$ cat src/rtl/mtimer_pkg.sv
// Shared constants and helpers for the machine timer and its consumers.
package mtimer_pkg;

    // Word offsets of the timer registers on the data-memory bus
    localparam logic [2:0] MTIMER_MTIME_LO = 3'd0;
    localparam logic [2:0] MTIMER_MTIME_HI = 3'd1;
    localparam logic [2:0] MTIMER_CMP_LO   = 3'd2;
    localparam logic [2:0] MTIMER_CMP_HI   = 3'd3;
    localparam logic [2:0] MTIMER_CTRL     = 3'd4;

    // Position of the timer interrupt pending bit inside mip
    localparam int MTIP_BIT = 7;

    // Replace the bytes of oldWord selected by strb with those of newWord
    function automatic logic [31:0] mergeBytes(input logic [31:0] oldWord,
                                               input logic [31:0] newWord,
                                               input logic [3:0]  strb);
        logic [31:0] result;
        result = oldWord;
        for (int b = 0; b < 4; b++) begin
            if (strb[b]) begin
                result[b*8 +: 8] = newWord[b*8 +: 8];
            end
        end
        return result;
    endfunction

endpackage

$ cat src/rtl/mtimer_prescaler.sv
// Divides clk down to a one-cycle tick every PRESCALE enabled cycles.
module mtimer_prescaler
    import mtimer_pkg::*;
#(
    parameter int PRESCALE = 1
) (
    input  logic clk,
    input  logic rst_n,
    input  logic i_en,
    output logic o_tick
);

    localparam int CW = (PRESCALE > 1) ? $clog2(PRESCALE) : 1;
    localparam logic [CW-1:0] LAST = CW'(PRESCALE - 1);

    logic [CW-1:0] r_count;
    logic          w_atLast;

    assign w_atLast = (r_count == LAST);
    assign o_tick   = i_en && w_atLast;

    // Count enabled cycles, wrapping after the last one; disabled cycles freeze the count
    always_ff @(posedge clk or negedge rst_n) begin
        if (!rst_n) begin
            r_count <= '0;
        end else if (i_en) begin
            if (w_atLast) begin
                r_count <= '0;
            end else begin
                r_count <= r_count + CW'(1);
            end
        end
    end

endmodule

$ cat src/rtl/mtimer.sv
// Memory-mapped 64-bit machine timer with compare register and interrupt level.
module mtimer
    import mtimer_pkg::*;
#(
    parameter int          PRESCALE  = 1,
    parameter logic [63:0] CMP_RESET = 64'hFFFF_FFFF_FFFF_FFFF
) (
    input  logic        clk,
    input  logic        rst_n,
    input  logic        sel,
    input  logic        we,
    input  logic [2:0]  addr,
    input  logic [31:0] wdata,
    input  logic [3:0]  wstrb,
    output logic [31:0] rdata,
    output logic        rvalid,
    output logic        mtip
);

    logic [63:0] r_mtime;
    logic [63:0] r_mtimeCmp;
    logic        r_en;
    logic [31:0] r_hiShadow;
    logic [31:0] r_rdata;
    logic        r_rvalid;
    logic        r_mtip;

    logic        w_tick;
    logic        w_write;
    logic        w_read;
    logic [31:0] w_rdataNext;

    assign w_write = sel && we;
    assign w_read  = sel && !we;

    mtimer_prescaler #(
        .PRESCALE (PRESCALE)
    ) u_prescaler (
        .clk    (clk),
        .rst_n  (rst_n),
        .i_en   (r_en),
        .o_tick (w_tick)
    );

    // mtime: a bus write to either half wins over the tick and suppresses the increment
    always_ff @(posedge clk or negedge rst_n) begin
        if (!rst_n) begin
            r_mtime <= 64'd0;
        end else if (w_write && (addr == MTIMER_MTIME_LO)) begin
            r_mtime[31:0] <= mergeBytes(r_mtime[31:0], wdata, wstrb);
        end else if (w_write && (addr == MTIMER_MTIME_HI)) begin
            r_mtime[63:32] <= mergeBytes(r_mtime[63:32], wdata, wstrb);
        end else if (w_tick) begin
            r_mtime <= r_mtime + 64'd1;
        end
    end

    // mtimecmp halves and the enable bit are plain byte-writable registers
    always_ff @(posedge clk or negedge rst_n) begin
        if (!rst_n) begin
            r_mtimeCmp <= CMP_RESET;
            r_en       <= 1'b1;
        end else if (w_write) begin
            if (addr == MTIMER_CMP_LO) begin
                r_mtimeCmp[31:0] <= mergeBytes(r_mtimeCmp[31:0], wdata, wstrb);
            end
            if (addr == MTIMER_CMP_HI) begin
                r_mtimeCmp[63:32] <= mergeBytes(r_mtimeCmp[63:32], wdata, wstrb);
            end
            if ((addr == MTIMER_CTRL) && wstrb[0]) begin
                r_en <= wdata[0];
            end
        end
    end

    // Read multiplexer; the high mtime word comes from the shadow captured by the low read
    always_comb begin
        w_rdataNext = 32'd0;
        case (addr)
            MTIMER_MTIME_LO: w_rdataNext = r_mtime[31:0];
            MTIMER_MTIME_HI: w_rdataNext = r_hiShadow;
            MTIMER_CMP_LO:   w_rdataNext = r_mtimeCmp[31:0];
            MTIMER_CMP_HI:   w_rdataNext = r_mtimeCmp[63:32];
            MTIMER_CTRL:     w_rdataNext = {31'd0, r_en};
            default:         w_rdataNext = 32'd0;
        endcase
    end

    // Registered read response; a low-word read also snapshots the high word for tear-free pairs
    always_ff @(posedge clk or negedge rst_n) begin
        if (!rst_n) begin
            r_rdata    <= 32'd0;
            r_rvalid   <= 1'b0;
            r_hiShadow <= 32'd0;
        end else begin
            r_rvalid <= w_read;
            if (w_read) begin
                r_rdata <= w_rdataNext;
                if (addr == MTIMER_MTIME_LO) begin
                    r_hiShadow <= r_mtime[63:32];
                end
            end
        end
    end

    // Interrupt level from the pre-update register values, so it trails the crossing by a cycle
    always_ff @(posedge clk or negedge rst_n) begin
        if (!rst_n) begin
            r_mtip <= 1'b0;
        end else begin
            r_mtip <= (r_mtime >= r_mtimeCmp);
        end
    end

    assign rdata  = r_rdata;
    assign rvalid = r_rvalid;
    assign mtip   = r_mtip;

endmodule

$ cat config.mk
export PLATFORM = ihp-sg13g2
export DESIGN_NAME = mtimer
export DESIGN_NICKNAME = d
export VERILOG_FILES = /design/src/rtl/mtimer_pkg.sv /design/src/rtl/mtimer_prescaler.sv /design/src/rtl/mtimer.sv
export SDC_FILE = /design/constraint.sdc
export NUM_CORES = 1
export LEC_CHECK = 0
export BUFFER_PORTS_ARGS = -buffer_cell sg13g2_buf_2
export CORE_MARGIN = 24
export CORE_UTILIZATION = 25
export DETAILED_ROUTE_END_ITERATION = 16
export HOLD_SLACK_MARGIN = 0.15
export PLACE_DENSITY = 0.46
export SYNTH_ARGS = -nofsm -noshare
export SYNTH_HDL_FRONTEND = slang
export SYNTH_SLANG_ARGS = --single-unit
$ cat constraint.sdc
create_clock -name clk -period 3.96 [get_ports clk]
set_input_delay 0.396 -clock clk [delete_from_list [all_inputs] [get_ports clk]]
set_output_delay 0.396 -clock clk [all_outputs]
set_load 0.01 [all_outputs]
# Word level (Yosys, flattened, before mapping)
# Cells that the tools add are included.
dict set report totals {
  reg_bits 196
  inputBits 43
  output_inout_bits 34
  word_cells 78
}
dict set report op_classes {
  n_addsub 2
  n_lt_le_gt_ge 1
  eq_ne 13
  n_mux 10
  bitwise 2
  n_reduce_logical 28
}
# op n
set ops {}
lappend ops {{$pmux 32 s5} 1}
lappend ops {{$mux 32} 3}
lappend ops {{$add 64x1->64 const B} 1}
lappend ops {{$ge 64x64->1} 1}
lappend ops {{$mux 64} 1}
lappend ops {{$reduce_and 3->1} 16}
lappend ops {{$mux 8} 4}
lappend ops {{$ne 2x2->1 const B} 9}
lappend ops {{$eq 3x2->1 const B} 2}
lappend ops {{$logic_and 1x1->1} 6}
lappend ops {{$reduce_and 2->1} 2}
lappend ops {{$reduce_bool 2->1} 2}
lappend ops {{$eq 3x1->1 const B} 1}
lappend ops {{$eq 3x3->1 const B} 1}
lappend ops {{$logic_not 3->1} 1}
lappend ops {{$not 1->1} 2}
lappend ops {{$add 1x1->1 const B} 1}
lappend ops {{$logic_not 1->1} 1}
lappend ops {{$mux 1} 1}

# Depth between registers and ports, before layout
# Gate-level depths: netlist of the first run.
dict set report depth {
  depth_word 5
  depth_mapped 12
  depth_no_buf 7
}

# Cells and area by module
# From an unflattened synthesis of the first run, not the netlist that was laid out.
dict set report unflattened {
  cells_unflattened 1378
  area_unflattened_um2 21052.5
}
# module n_inst cells_each area_per_inst_um2 seq_area_each_um2
set by_module_without_submodules {}
lappend by_module_without_submodules {mtimer 1 1377 21045.2 9552.8}
lappend by_module_without_submodules {mtimer_prescaler 1 1 7.3 0.0}

# Worst setup path before layout of the first run
# No wires, ideal clock.
dict set report synth_path {
  path_type {input -> register}
  start {input addr[0]}
  end {register r_rdata[24] (netlist: rdata[24])}
  setup_time_ns 0.128
  t_arrival_ns 1.522
  t_required_ns 3.832
  setup_slack_ns 2.310
  stages 6
  path_buffers 4
  cell_sequence {buf_1 -> buf_1 -> buf_1 -> buf_1 -> mux4_1 -> o21ai_1}
}
dict set report synth_between {
  elab_chain_cells 2
  word_cells_on_any_way 6
  cone_classes {4 x eq/ne; 1 x mux; 1 x reduce/logical}
}
# element line
set synth_lines {}
lappend synth_lines {{start: declaration} mtimer.sv:12} ;# input logic [2:0] addr,
lappend synth_lines {{$eq 3x3->1, or another cell as far along} mtimer.sv:79} ;# case (addr)
lappend synth_lines {{$pmux 32 s5 (*)} mtimer.sv:79}
lappend synth_lines {{end signal: assignment} mtimer.sv:98} ;# r_rdata <= w_rdataNext;
lappend synth_lines {{end: declaration} mtimer.sv:24} ;# logic [31:0] r_rdata;
# Mark *: on every way between the ends. The rest lies on a longest branch, timed or not.
# A chain may end at the register's enable or synchronous reset.

# Worst setup path after layout of the first run
dict set report layout_path {
  start {register r_mtime[10]}
  end {register r_mtime[52]}
}
dict set report layout_between {
  elab_chain_cells 3
}
# element line
set layout_lines {}
lappend layout_lines {{start: declaration} mtimer.sv:20} ;# logic [63:0] r_mtime;
lappend layout_lines {{start signal: assignment} mtimer.sv:50} ;# r_mtime[31:0] <= mergeBytes(r_mtime[31:0], wdata, wstrb);
lappend layout_lines {{start signal: assignment} mtimer.sv:54} ;# r_mtime <= r_mtime + 64'd1;
lappend layout_lines {{$add 64x1->64} mtimer.sv:54}
lappend layout_lines {{$mux 64} mtimer.sv:53} ;# end else if (w_tick) begin
lappend layout_lines {{$mux 32} mtimer.sv:51} ;# end else if (w_write && (addr == MTIMER_MTIME_HI)) begin
# No other way between the ends. The select of a mux whose other input is x is not followed.

==> results of run 1 <==
-- power groups by stage --
stage	clock network [mW]	registers (mW)	logic [mW]
floorplan	0	3.50	1.03
global placement	0	3.70	1.28
detailed placement	0	3.71	1.28
CTS	2.57	3.69	1.29
global route	2.66	3.75	1.45
finish	2.56	3.69	1.29
-- routing by layer --
| layer | GRT usage, % | vias to the layer above | part of all wire [%] |
|---|---|---|---|
| Metal1 | - | 5292 | - |
| Metal2 | 14.5 | 4993 | 49 |
| Metal3 | 11.2 | 247 | 48 |
| Metal4 | 0.518 | 2 | 3.9 |
| Metal5 | 0 | - | 0.047 |
-- registers in the layout, indices dropped and copies added, names as in the netlist --
signal / count
r_mtime: 64
rdata: 32
rvalid: 1
r_mtimeCmp: 64
mtip: 1
r_hiShadow: 32
r_en: 1
-- cells in the mapped netlist, drive strengths merged --
master	number	area, um^2
nor3	19	194
nor2	96	697
a21o	16	203
mux4	18	686
a22oi	78	846
nand2	155	1120
nand3	38	345
nor2b	2	18.1
nand3b	6	76.2
nand2b	27	245
a221oi	5	72.6
xnor2	15	218
and3	13	165
or3	2	25.4
nand4	34	370
xor2	18	261
inv	88	481
buf	128	1070
and2	22	200
a21oi	103	934
and4	14	203
nor4	17	229
or4	5	72.6
dfrbpq	195	9550
o21ai	213	1930
mux2	36	653
or2	25	227
-- worst register-to-register path: stages (launching register included) --
cell,delay [ns]
dfrbpq_1,0.24
nand4_1,0.26
nor4_2,0.36
nand4_1,0.47
nor4_2,0.34
nand3_1,0.24
o21ai_1,0.17
a21oi_1,0.10
-- how the worst min path moves through the flow --
stage	startpoint	end	slack, ns	depth (start not counted)
final	rdata[15]	rdata[15]	0.28	2
after global routing	wdata[16]	r_mtimeCmp[48]	0.26	2
after CTS	wdata[16]	r_mtimeCmp[48]	0.25	2
after detailed placement	r_mtimeCmp[4]	r_mtimeCmp[4]	0.28	2
after global placement	r_hiShadow[23]	r_hiShadow[23]	0.27	2
after floorplan	r_hiShadow[17]	r_hiShadow[17]	0.26	2
-- cells by family after synthesis --
family	count (synthesis)
AOI/OAI and AO/OA	415
buffers and inverters	216
DFF	195
and+or+nand+nor	475
muxes	54
xor gates and xnor gates	33
-- final cells by class --
type	instances	share of cell area [%]
clock buffers	49	9.29
clock inverters	3	0.0682
inverters	88	2.01
multi-input cells	977	41.8
flip-flops and latches	195	39.9
repair buffers	210	6.95
-- per-stage QoR --
stage / power [mW] / cell area, um^2 / utilization [%] / hold WS, ns / setup slack (ns)
finish: 7.53 / 23900 / 28.7 / 0.278 / 1.66
global route: 7.85 / 23900 / 28.7 / 0.258 / 1.52
CTS: 7.55 / 23900 / 28.7 / 0.247 / 1.72
detailed placement: 4.99 / 21700 / 26.0 / 0.276 / 1.64
global placement: 4.98 / 21700 / 26.0 / 0.274 / 1.68
floorplan: 4.52 / 21100 / - / 0.263 / 2.31
==> impl_metrics.csv, run 1 <==
group,metric,value,unit
logic_synthesis,syn_avg_cell_area,15.2,um^2
floorplan,core_area,83400,um^2
power_and_ir_drop,power.share.clock,33.9,%
timing,drv_fanout,1,
logic_synthesis,syn_nets,1431,
logic_synthesis,synth_comb_area_leader,"simple AND/OR/NAND/NOR gates",
cells_and_area,final_cell_mix,"213 x o21ai_1, 195 x dfrbpq_1, 155 x nand2_1",
routing,wl_metal2,28000,um
timing,setup_violations,0,
routing,firstDrtPassIters,4,
power_and_ir_drop,p_per_area,315,nW/um^2
routing,vias,10534,
worst_setup_path,crit_chain,"nand4_1, nor4_2, nand4_1, nor4_2, nand3_1, o21ai_1, a21oi_1",
routing,drt_iter0_drc,593,
worst_setup_path,cp_top_family,"simple AND/OR/NAND/NOR gates",
logic_synthesis,synth-warning-count,1,
global_routing,grt_pass1_vias,10868,
cells_and_area,multi_input_area,10000,um^2
cts,cts_setup_buffers,0,
power_and_ir_drop,power.switching,1.90,mW
logic_synthesis,synth_compound_area_share,18.9,%
power_and_ir_drop,switching_share,25.2,%
routing,wl_metal3,27400,um
cells_and_area,seqCellArea,9550,um^2
worst_setup_path,r2r_slack,1.66,ns
cts,clk_latency,0.30,ns
worst_setup_path,path_max_fanout,6,
routing,finalWirelength,57700,um
run_status,violations,"max-fanout violations",
global_routing,grt.overflow.total,0,
logic_synthesis,synthSimpleGateAreaFrac,19.9,%
worst_setup_path,crit_slowest_cell,"nand4_1",
placed_design,dp_cells,1470,
placed_design,port_buffers,76,
floorplan,die_x,339,um
timing,fin_crit_sh,58.0,%
floorplan,tap-cell-count,0,
flow_run,cap_viol_max_count,0,
cells_and_area,fillers,5651,
floorplan,die_area,115000,um^2
floorplan,pin_count,77,
routing,wl_per_cell,37.9,um
floorplan,start_util,25.3,%
worst_setup_path,path_depth,7,
worst_setup_path,cp.required,4.12,ns
placed_design,dp_hpwl,45900,um
cells_and_area,drive_gt1_share,8.80,%
timing,finalHoldViolations,0,
worst_setup_path,cp-start-kind,"flop",
worst_setup_path,reg2regPathDepth,7,
cts,numCtsBuffers,49,
global_routing,antenna_found_initial,0,
cts,cts_buffer_depth,3,
worst_setup_path,r2r-start,"r_mtime[10]",
timing,rsz0062_at_grt,"no",
cts,postCtsHoldBufs,0,
run_status,status,"complete, but fails checks",
power_and_ir_drop,p_comb_share,17.1,%
cts,cts_tree,"built",
power_and_ir_drop,power_frac_seq,48.9,%
cells_and_area,finalNonFillerCells,1522,
worst_setup_path,end_kind,"flop",
timing,slew_headroom,77.3,%
logic_synthesis,synth_cells,1388,
logic_synthesis,ys_seq_elements,195,
worst_hold_path,hold_class,"flop to flop",
placed_design,routabilityCongestion,0.476,
routing,wl_metal4,2250,um
cells_and_area,final_common_cell,"o21ai_1",
timing,fin_tns_setup,0,ns
routing,drc_errors,0,
cells_and_area,nNetsFinal,1564,
worst_setup_path,cp-startpoint,"r_mtime[10]",
global_routing,grt_usage,6.46,%
cts,clk_pin_slew_worst_paths,0.02,ns
timing,final.setup_skew,0.0106,ns
routing,vias_per_cell,6.92,
logic_synthesis,synthXorXnorAreaFrac,2.27,%
cells_and_area,diodes,0,
floorplan,die_h,339,um
logic_synthesis,muxShareOfSynthArea,6.35,%
cts,cts_root_buf,"buf_16",
worst_setup_path,worstReg2RegEnd,"r_mtime[52]",
cells_and_area,syn2layout_area_growth,13.4,%
worst_setup_path,crit_path_max_incr_delay,0.47,ns
worst_setup_path,arrival,2.46,ns
floorplan,rows,76,
cts,ctsResizeCount,0,
worst_setup_path,crit_end,"r_mtime[52]",
logic_synthesis,synth_cell_types,33,
power_and_ir_drop,p_leak,3840,nW
cts,htree_num_levels,5,
global_routing,grt_start_max_net_pins,17,
logic_synthesis,ys_seq_area_share,45.3,%
logic_synthesis,synth_area,21100,um^2
power_and_ir_drop,irDropWorstVdd,3540,uV
worst_setup_path,worst-path-buf-inv,0,
timing,tightest_slew,0.570,ns
timing,fmax,435,MHz
global_routing,grt_pass1_wl,84400,um
timing,layout_min_cycle_time,2.30,ns
cts,cts.sinks,195,
routing,detail-route-antenna-nets,0,
timing,slew_violations,0,
power_and_ir_drop,p_int,5.63,mW
worst_setup_path,path_class,"flop to flop",
Note: power is estimated with default switching activity, not from simulation.
==> run 2: changes to the inputs <==
==> constraint.sdc (replaced) <==
create_clock -name clk -period 2.3 [get_ports clk]
set_input_delay 0.23 -clock clk [delete_from_list [all_inputs] [get_ports clk]]
set_output_delay 0.23 -clock clk [all_outputs]
set_load 0.01 [all_outputs]
==> run 2 against run 1 <==
Net effect: the run still ends with max-fanout violations unresolved; combinational power rose by 76%; setup slack worse by 1.5 ns; core utilization increased by 0.90 points; non-clock buffer count increased by 59.
==> impl_metrics.csv, run 2 (synthesized netlist as in run 1, its figures left out) <==
group,metric,value,unit
timing,rsz0062_at_grt,"no",
cells_and_area,nNetsFinal,1623,
worst_hold_path,hold_class,"primary input to async pin",
placed_design,port_buffers,76,
cells_and_area,diodes,0,
worst_setup_path,crit_chain,"and3_1, and4_1, nand4_1, nor4_2, nand3_1, o21ai_1, a21oi_1",
placed_design,place_area,21900,um^2
timing,fin_crit_sh,92.4,%
routing,vias,10856,
timing,tightest_slew,0.415,ns
floorplan,core_area,83400,um^2
routing,drc_errors,0,
routing,finalWirelength,58400,um
cells_and_area,drive_gt1_share,9.04,%
cells_and_area,final_common_cell,"o21ai_1",
worst_setup_path,cp_top_family,"simple AND/OR/NAND/NOR gates",
cells_and_area,fillers,5619,
timing,layout_setup_ws,0.175,ns
cts,ctsResizeCount,0,
power_and_ir_drop,irDropWorstVdd,21700,uV
worst_setup_path,arrival,2.30,ns
placed_design,routabilityCongestion,0.487,
worst_setup_path,path_class,"flop to flop",
timing,whs,0.253,ns
timing,drv_fanout,1,
cts,cts.sinks,195,
routing,vias_per_cell,6.87,
routing,wl_per_cell,36.9,um
timing,fmax,471,MHz
power_and_ir_drop,p_leak,3810,nW
worst_setup_path,end_kind,"flop",
routing,detail-route-antenna-nets,0,
placed_design,dp_cells,1497,
floorplan,start_util,25.3,%
placed_design,pre_cts_slack,0.252,ns
cells_and_area,final_cell_mix,"213 x o21ai_1, 195 x dfrbpq_1, 155 x nand2_1",
global_routing,grt.overflow.total,0,
worst_setup_path,cp.required,2.48,ns
cells_and_area,seqCellArea,9550,um^2
floorplan,die_x,339,um
floorplan,pin_count,77,
timing,slew_violations,0,
cells_and_area,final_cell_area,24700,um^2
global_routing,grt_pass1_wl,86300,um
cells_and_area,finalNonFillerCells,1581,
routing,firstDrtPassIters,5,
cts,cts_root_buf,"buf_16",
cts,cts_tree,"built",
run_status,status,"complete, but fails checks",
timing,setup_violations,0,
cells_and_area,utilization,29.6,%
worst_setup_path,path_max_fanout,7,
worst_setup_path,cp-start-kind,"flop",
floorplan,die_h,339,um
timing,slew_headroom,83.4,%
floorplan,die_area,115000,um^2
timing,final.setup_skew,0.00639,ns
power_and_ir_drop,p_per_area,525,nW/um^2
routing,drt_iter0_drc,587,
cts,numCtsBuffers,49,
floorplan,tap-cell-count,0,
floorplan,rows,76,
global_routing,antenna_found_initial,0,
timing,layout_min_cycle_time,2.12,ns
cts,htree_num_levels,5,
global_routing,grt_usage,6.60,%
timing,fin_tns_setup,0,ns
global_routing,grt_start_max_net_pins,17,
run_status,violations,"max-fanout violations",
power_and_ir_drop,total_power,13.0,mW
timing,finalHoldViolations,0,
cells_and_area,largestRegisters,"r_mtimeCmp: 64 flops, r_mtime: 64 flops",
cells_and_area,syn2layout_area_growth,17.0,%
cts,clk_latency,0.30,ns
global_routing,grt_pass1_vias,11198,
worst_setup_path,crit_slowest_cell,"nand4_1",
cts,cts_setup_buffers,0,
cells_and_area,multi_input_area,10000,um^2
placed_design,dp_hpwl,46600,um
cts,cts_buffer_depth,3,
flow_run,cap_viol_max_count,0,
worst_setup_path,crit_path_max_incr_delay,0.44,ns
worst_setup_path,worst-path-buf-inv,0,
cts,clk_pin_slew_worst_paths,0.02,ns
## run 2: changes by cell type in the layout (fill, tap and decap cells not counted)
| cell | change |
|---|---|
| buf_8 | +1 |
| dlygate4sd3_1 | +32 |
| buf_2 | +7 |
| buf_1 | +18 |
| buf_4 | +1 |
## run 2: repair_timing
action                                  CTS  global route
endpoints found under the setup margin    0             0
endpoints found under the hold margin    63             0
hold buffers                             32             0
## run 2: report_power, final
group          total [mW]  internal, mW  switching [mW]
registers            6.34          5.69           0.644
logic                2.27         0.952            1.31
clock network        4.37          3.09            1.28
## run 2: final cells by class
class | instances | share of cell area [%]
Timing Repair Buffer | 269 | 9.79
Inverter | 88 | 1.95
Clock buffer | 49 | 9.00
Sequential cell | 195 | 38.7
Clock inverter | 3 | 0.0661
Multi-Input combinational cell | 977 | 40.5
## run 2: worst paths after layout
check	from	endpoint	slack (ns)	cells past startpoint
setup / recovery	r_mtime[0]	r_mtime[52]	0.18	7
hold / removal	rst_n	r_mtimeCmp[61]	0.25	1
setup reg to reg	r_mtime[0]	r_mtime[52]	0.18	7
hold reg to reg	r_hiShadow[6]	r_hiShadow[6]	0.28	2
max in group asynchronous	rst_n	r_mtimeCmp[14]	1.40	4
min in group clk	wstrb[0]	r_en	0.26	5
## run 2: metal layers
metal / routed length [um] / global-route usage, % / vias up
Metal2: 29200 / 15.3 / 5218
Metal3: 27600 / 11.3 / 227
Metal4: 1630 / 0.230 / 0
Metal5: 0 / 0 / -
Metal1: - / - / 5411
## run 2: worst register-to-register path: cells and delay by family, from the launching register on
family / cells / stage delay, ns
compound gates: 2 / 0.21
flops: 1 / 0.24
simple gates: 5 / 1.56
==> run 3: changes to the inputs <==
--- a/config.mk
+++ b/config.mk
@@ -13,4 +13,5 @@
 export PLACE_DENSITY = 0.46
 export SYNTH_ARGS = -nofsm -noshare
 export SYNTH_HDL_FRONTEND = slang
+export SYNTH_HIERARCHICAL = 1
 export SYNTH_SLANG_ARGS = --single-unit
==> run 3 against run 2 <==
Net effect: the flow still finishes with violations (max-fanout violations); worst hold slack better by 0.023 ns; critical path depth up 2; non-clock buffer count down 6; register-to-register slack worse by 0.08 ns; routed wire length down 4.2%; global-route usage down 0.24 points; setup slack worse by 0.083 ns; count of clock-buffer cells in the layout unchanged; combinational power about the same; critical path type unchanged; largest cell class unchanged.
==> impl_metrics.csv, run 3 <==
group,metric,value,unit
logic_synthesis,synth_cell_types,37,
global_routing,antenna_found_initial,0,
cells_and_area,fillers,5613,
logic_synthesis,synth_area_leaders,"dfrbpq_1 45%, o21ai_1 10%, a21oi_1 5.6%",
power_and_ir_drop,power.share.clock,33.4,%
run_status,status,"complete, but fails checks",
logic_synthesis,synth_area,21100,um^2
power_and_ir_drop,p_leak,3810,nW
worst_setup_path,cp-start-kind,"flop",
flow_run,cap_viol_max_count,0,
power_and_ir_drop,p_per_area,535,nW/um^2
routing,wl_metal2,27900,um
floorplan,core_area,83300,um^2
logic_synthesis,synthFlopType,"dfrbpq_1",
run_status,violations,"max-fanout violations",
cts,clk_latency,0.30,ns
timing,fmax,453,MHz
timing,drv_fanout,1,
logic_synthesis,syn_nets,1421,
placed_design,dp_hpwl,44100,um
cts,clk_pin_slew_worst_paths,0.02,ns
cells_and_area,drive_gt1_share,9.56,%
cells_and_area,final_cell_mix,"231 x o21ai_1, 195 x dfrbpq_1, 145 x buf_1",
power_and_ir_drop,power_frac_seq,49.2,%
floorplan,die_area,114000,um^2
routing,wl_metal3,26500,um
worst_hold_path,min_to,"rdata[17]",
worst_setup_path,r2r_slack,0.09,ns
timing,slew_headroom,82.1,%
worst_setup_path,path_class,"flop to flop",
cells_and_area,syn2layout_area_growth,16.1,%
floorplan,start_util,25.3,%
cells_and_area,diodes,0,
cells_and_area,utilization,29.4,%
timing,fin_crit_sh,96.0,%
power_and_ir_drop,p_int,9.84,mW
floorplan,die_x,338,um
global_routing,grt_start_max_net_pins,17,
routing,firstDrtPassIters,5,
routing,finalWirelength,55900,um
global_routing,grt_pass1_wl,81600,um
cts,cts_buffer_depth,3,
floorplan,die_h,338,um
cts,cts_root_buf,"buf_16",
power_and_ir_drop,irDropWorstVdd,6940,uV
floorplan,pin_count,77,
worst_hold_path,min-delay-start,"rdata[17]",
global_routing,grt.overflow.total,0,
routing,vias_per_cell,6.78,
floorplan,tap-cell-count,0,
power_and_ir_drop,p_comb_share,17.4,%
timing,setup_violations,0,
logic_synthesis,ys_seq_area_share,45.4,%
logic_synthesis,synth_most_common_cell,"o21ai_1",
worst_setup_path,reg2regPathDepth,9,
timing,slew_violations,0,
power_and_ir_drop,power.switching,3.24,mW
floorplan,rows,76,
timing,final.setup_skew,0.00574,ns
routing,drt_iter0_drc,582,
worst_setup_path,cp.required,2.47,ns
logic_synthesis,ys_seq_elements,195,
worst_setup_path,end_kind,"flop",
worst_setup_path,r2r-start,"r_mtime[7]",
routing,detail-route-antenna-nets,0,
global_routing,grt_pass1_vias,10701,
cts,numCtsBuffers,49,
routing,vias,10637,
logic_synthesis,syn_avg_cell_area,15.3,um^2
timing,tightest_slew,0.448,ns
worst_setup_path,path_max_fanout,6,
cells_and_area,final_cell_area,24400,um^2
worst_hold_path,hold_class,"flop to flop",
cells_and_area,largestRegisters,"r_mtimeCmp: 64 flops, r_mtime: 64 flops",
routing,wl_per_cell,35.7,um
routing,routed.top_layer,"Metal4",
routing,wl_metal4,1570,um
logic_synthesis,synth_area_leader_cell,"dfrbpq_1",
cts,htree_num_levels,5,
worst_setup_path,worstReg2RegEnd,"r_mtime[57]",
power_and_ir_drop,switching_share,24.8,%
cells_and_area,nNetsFinal,1611,
timing,finalHoldViolations,0,
timing,layout_min_cycle_time,2.21,ns
logic_synthesis,yosys-top-cells-count,"231 x o21ai_1, 195 x dfrbpq_1, 141 x nand2_1",
timing,rsz0062_at_grt,"no",
placed_design,place_area,21700,um^2
routing,drc_errors,0,
logic_synthesis,synth-warning-count,4,
cells_and_area,final_common_cell,"o21ai_1",
cells_and_area,multi_input_area,9930,um^2
cts,cts.sinks,195,
worst_hold_path,hold_depth,2,
placed_design,port_buffers,76,
global_routing,grt_usage,6.37,%
logic_synthesis,netlist.area_leader.share,45.4,%
worst_setup_path,arrival,2.38,ns
placed_design,routabilityCongestion,0.466,
cts,cts_tree,"built",
cells_and_area,seqCellArea,9550,um^2
logic_synthesis,synth_cells,1378,
## run 3: worst max-delay path, stage by stage, from the launching register on
cell,delay [ns]
dfrbpq_1,0.23
nand4_1,0.21
nor4_2,0.30
nand4_1,0.26
or4_1,0.27
nor2_1,0.16
nand3_1,0.24
nand2b_2,0.21
o21ai_1,0.13
a21oi_1,0.08
## run 3: worst max path at each step
stage | end | cells after the start | startpoint | slack, ns
2_1_floorplan | r_mtime[54] | 12 | r_mtime[16] | 0.45
3_3_place_gp | mtip | 9 | r_mtime[42] | -0.07
5_1_grt | r_mtime[48] | 9 | r_mtime[0] | 0.02
3_5_place_dp | mtip | 9 | r_mtime[62] | -0.14
6_report | r_mtime[57] | 9 | r_mtime[7] | 0.09
4_1_cts | mtip | 9 | r_mtime[62] | 0.03
## run 3: power groups by stage
stage,registers (mW),logic (mW),clock network [mW]
2_1_floorplan,6.13,1.89,0
3_3_place_gp,6.45,2.24,0
3_5_place_dp,6.47,2.23,0
4_1_cts,6.44,2.29,4.39
5_1_grt,6.54,2.56,4.53
6_report,6.44,2.28,4.37
## run 3: through the flow
step / std cells / total power, mW / setup TNS (ns) / hold WS, ns / worst slack, ns
2_1_floorplan: 1378 / 8.03 / 0 / 0.261 / 0.453
3_3_place_gp: 1484 / 8.69 / -0.0693 / 0.273 / -0.0693
3_5_place_dp: 1484 / 8.70 / -0.135 / 0.276 / -0.135
4_1_cts: 1568 / 13.1 / 0 / 0.251 / 0.0306
5_1_grt: 1569 / 13.6 / 0 / 0.270 / 0.0167
6_report: 1569 / 13.1 / 0 / 0.276 / 0.0925
## run 3: cell type report
cell class                 instances  area share (%)
clock buffer                      49            9.09
clock inverter                     3          0.0668
multi-input combinational        994            40.6
inverter                          65            1.45
timing repair buffer             263            9.71
sequential                       195            39.1
## run 3: repair_timing
| item | 4_1_cts | 5_1_grt |
|---|---|---|
| gates cloned | 0 | 0 |
| pin swaps | 0 | 1 |
| setup endpoints to repair | 1 | 1 |
| endpoints found under the hold margin | 64 | 0 |
| setup buffers | 0 | 1 |
| gates resized for setup | 1 | 1 |
| hold buffers | 32 | 0 |
## run 3: metal layers
metal   track usage [%]  vias up
Metal1                -     5332
Metal2             14.9     5083
Metal3             10.8      222
Metal4            0.176        0
Metal5                0        -
## run 3: logic make-up after synthesis
logic type	Yosys count	share of synthesized area, %
muxes	55	5.97
DFF	195	45.4
xor gates and xnor gates	28	1.93
buffers and inverters	189	7.57
and+or+nand+nor	480	19.7
AOI/OAI and AO/OA	431	19.4
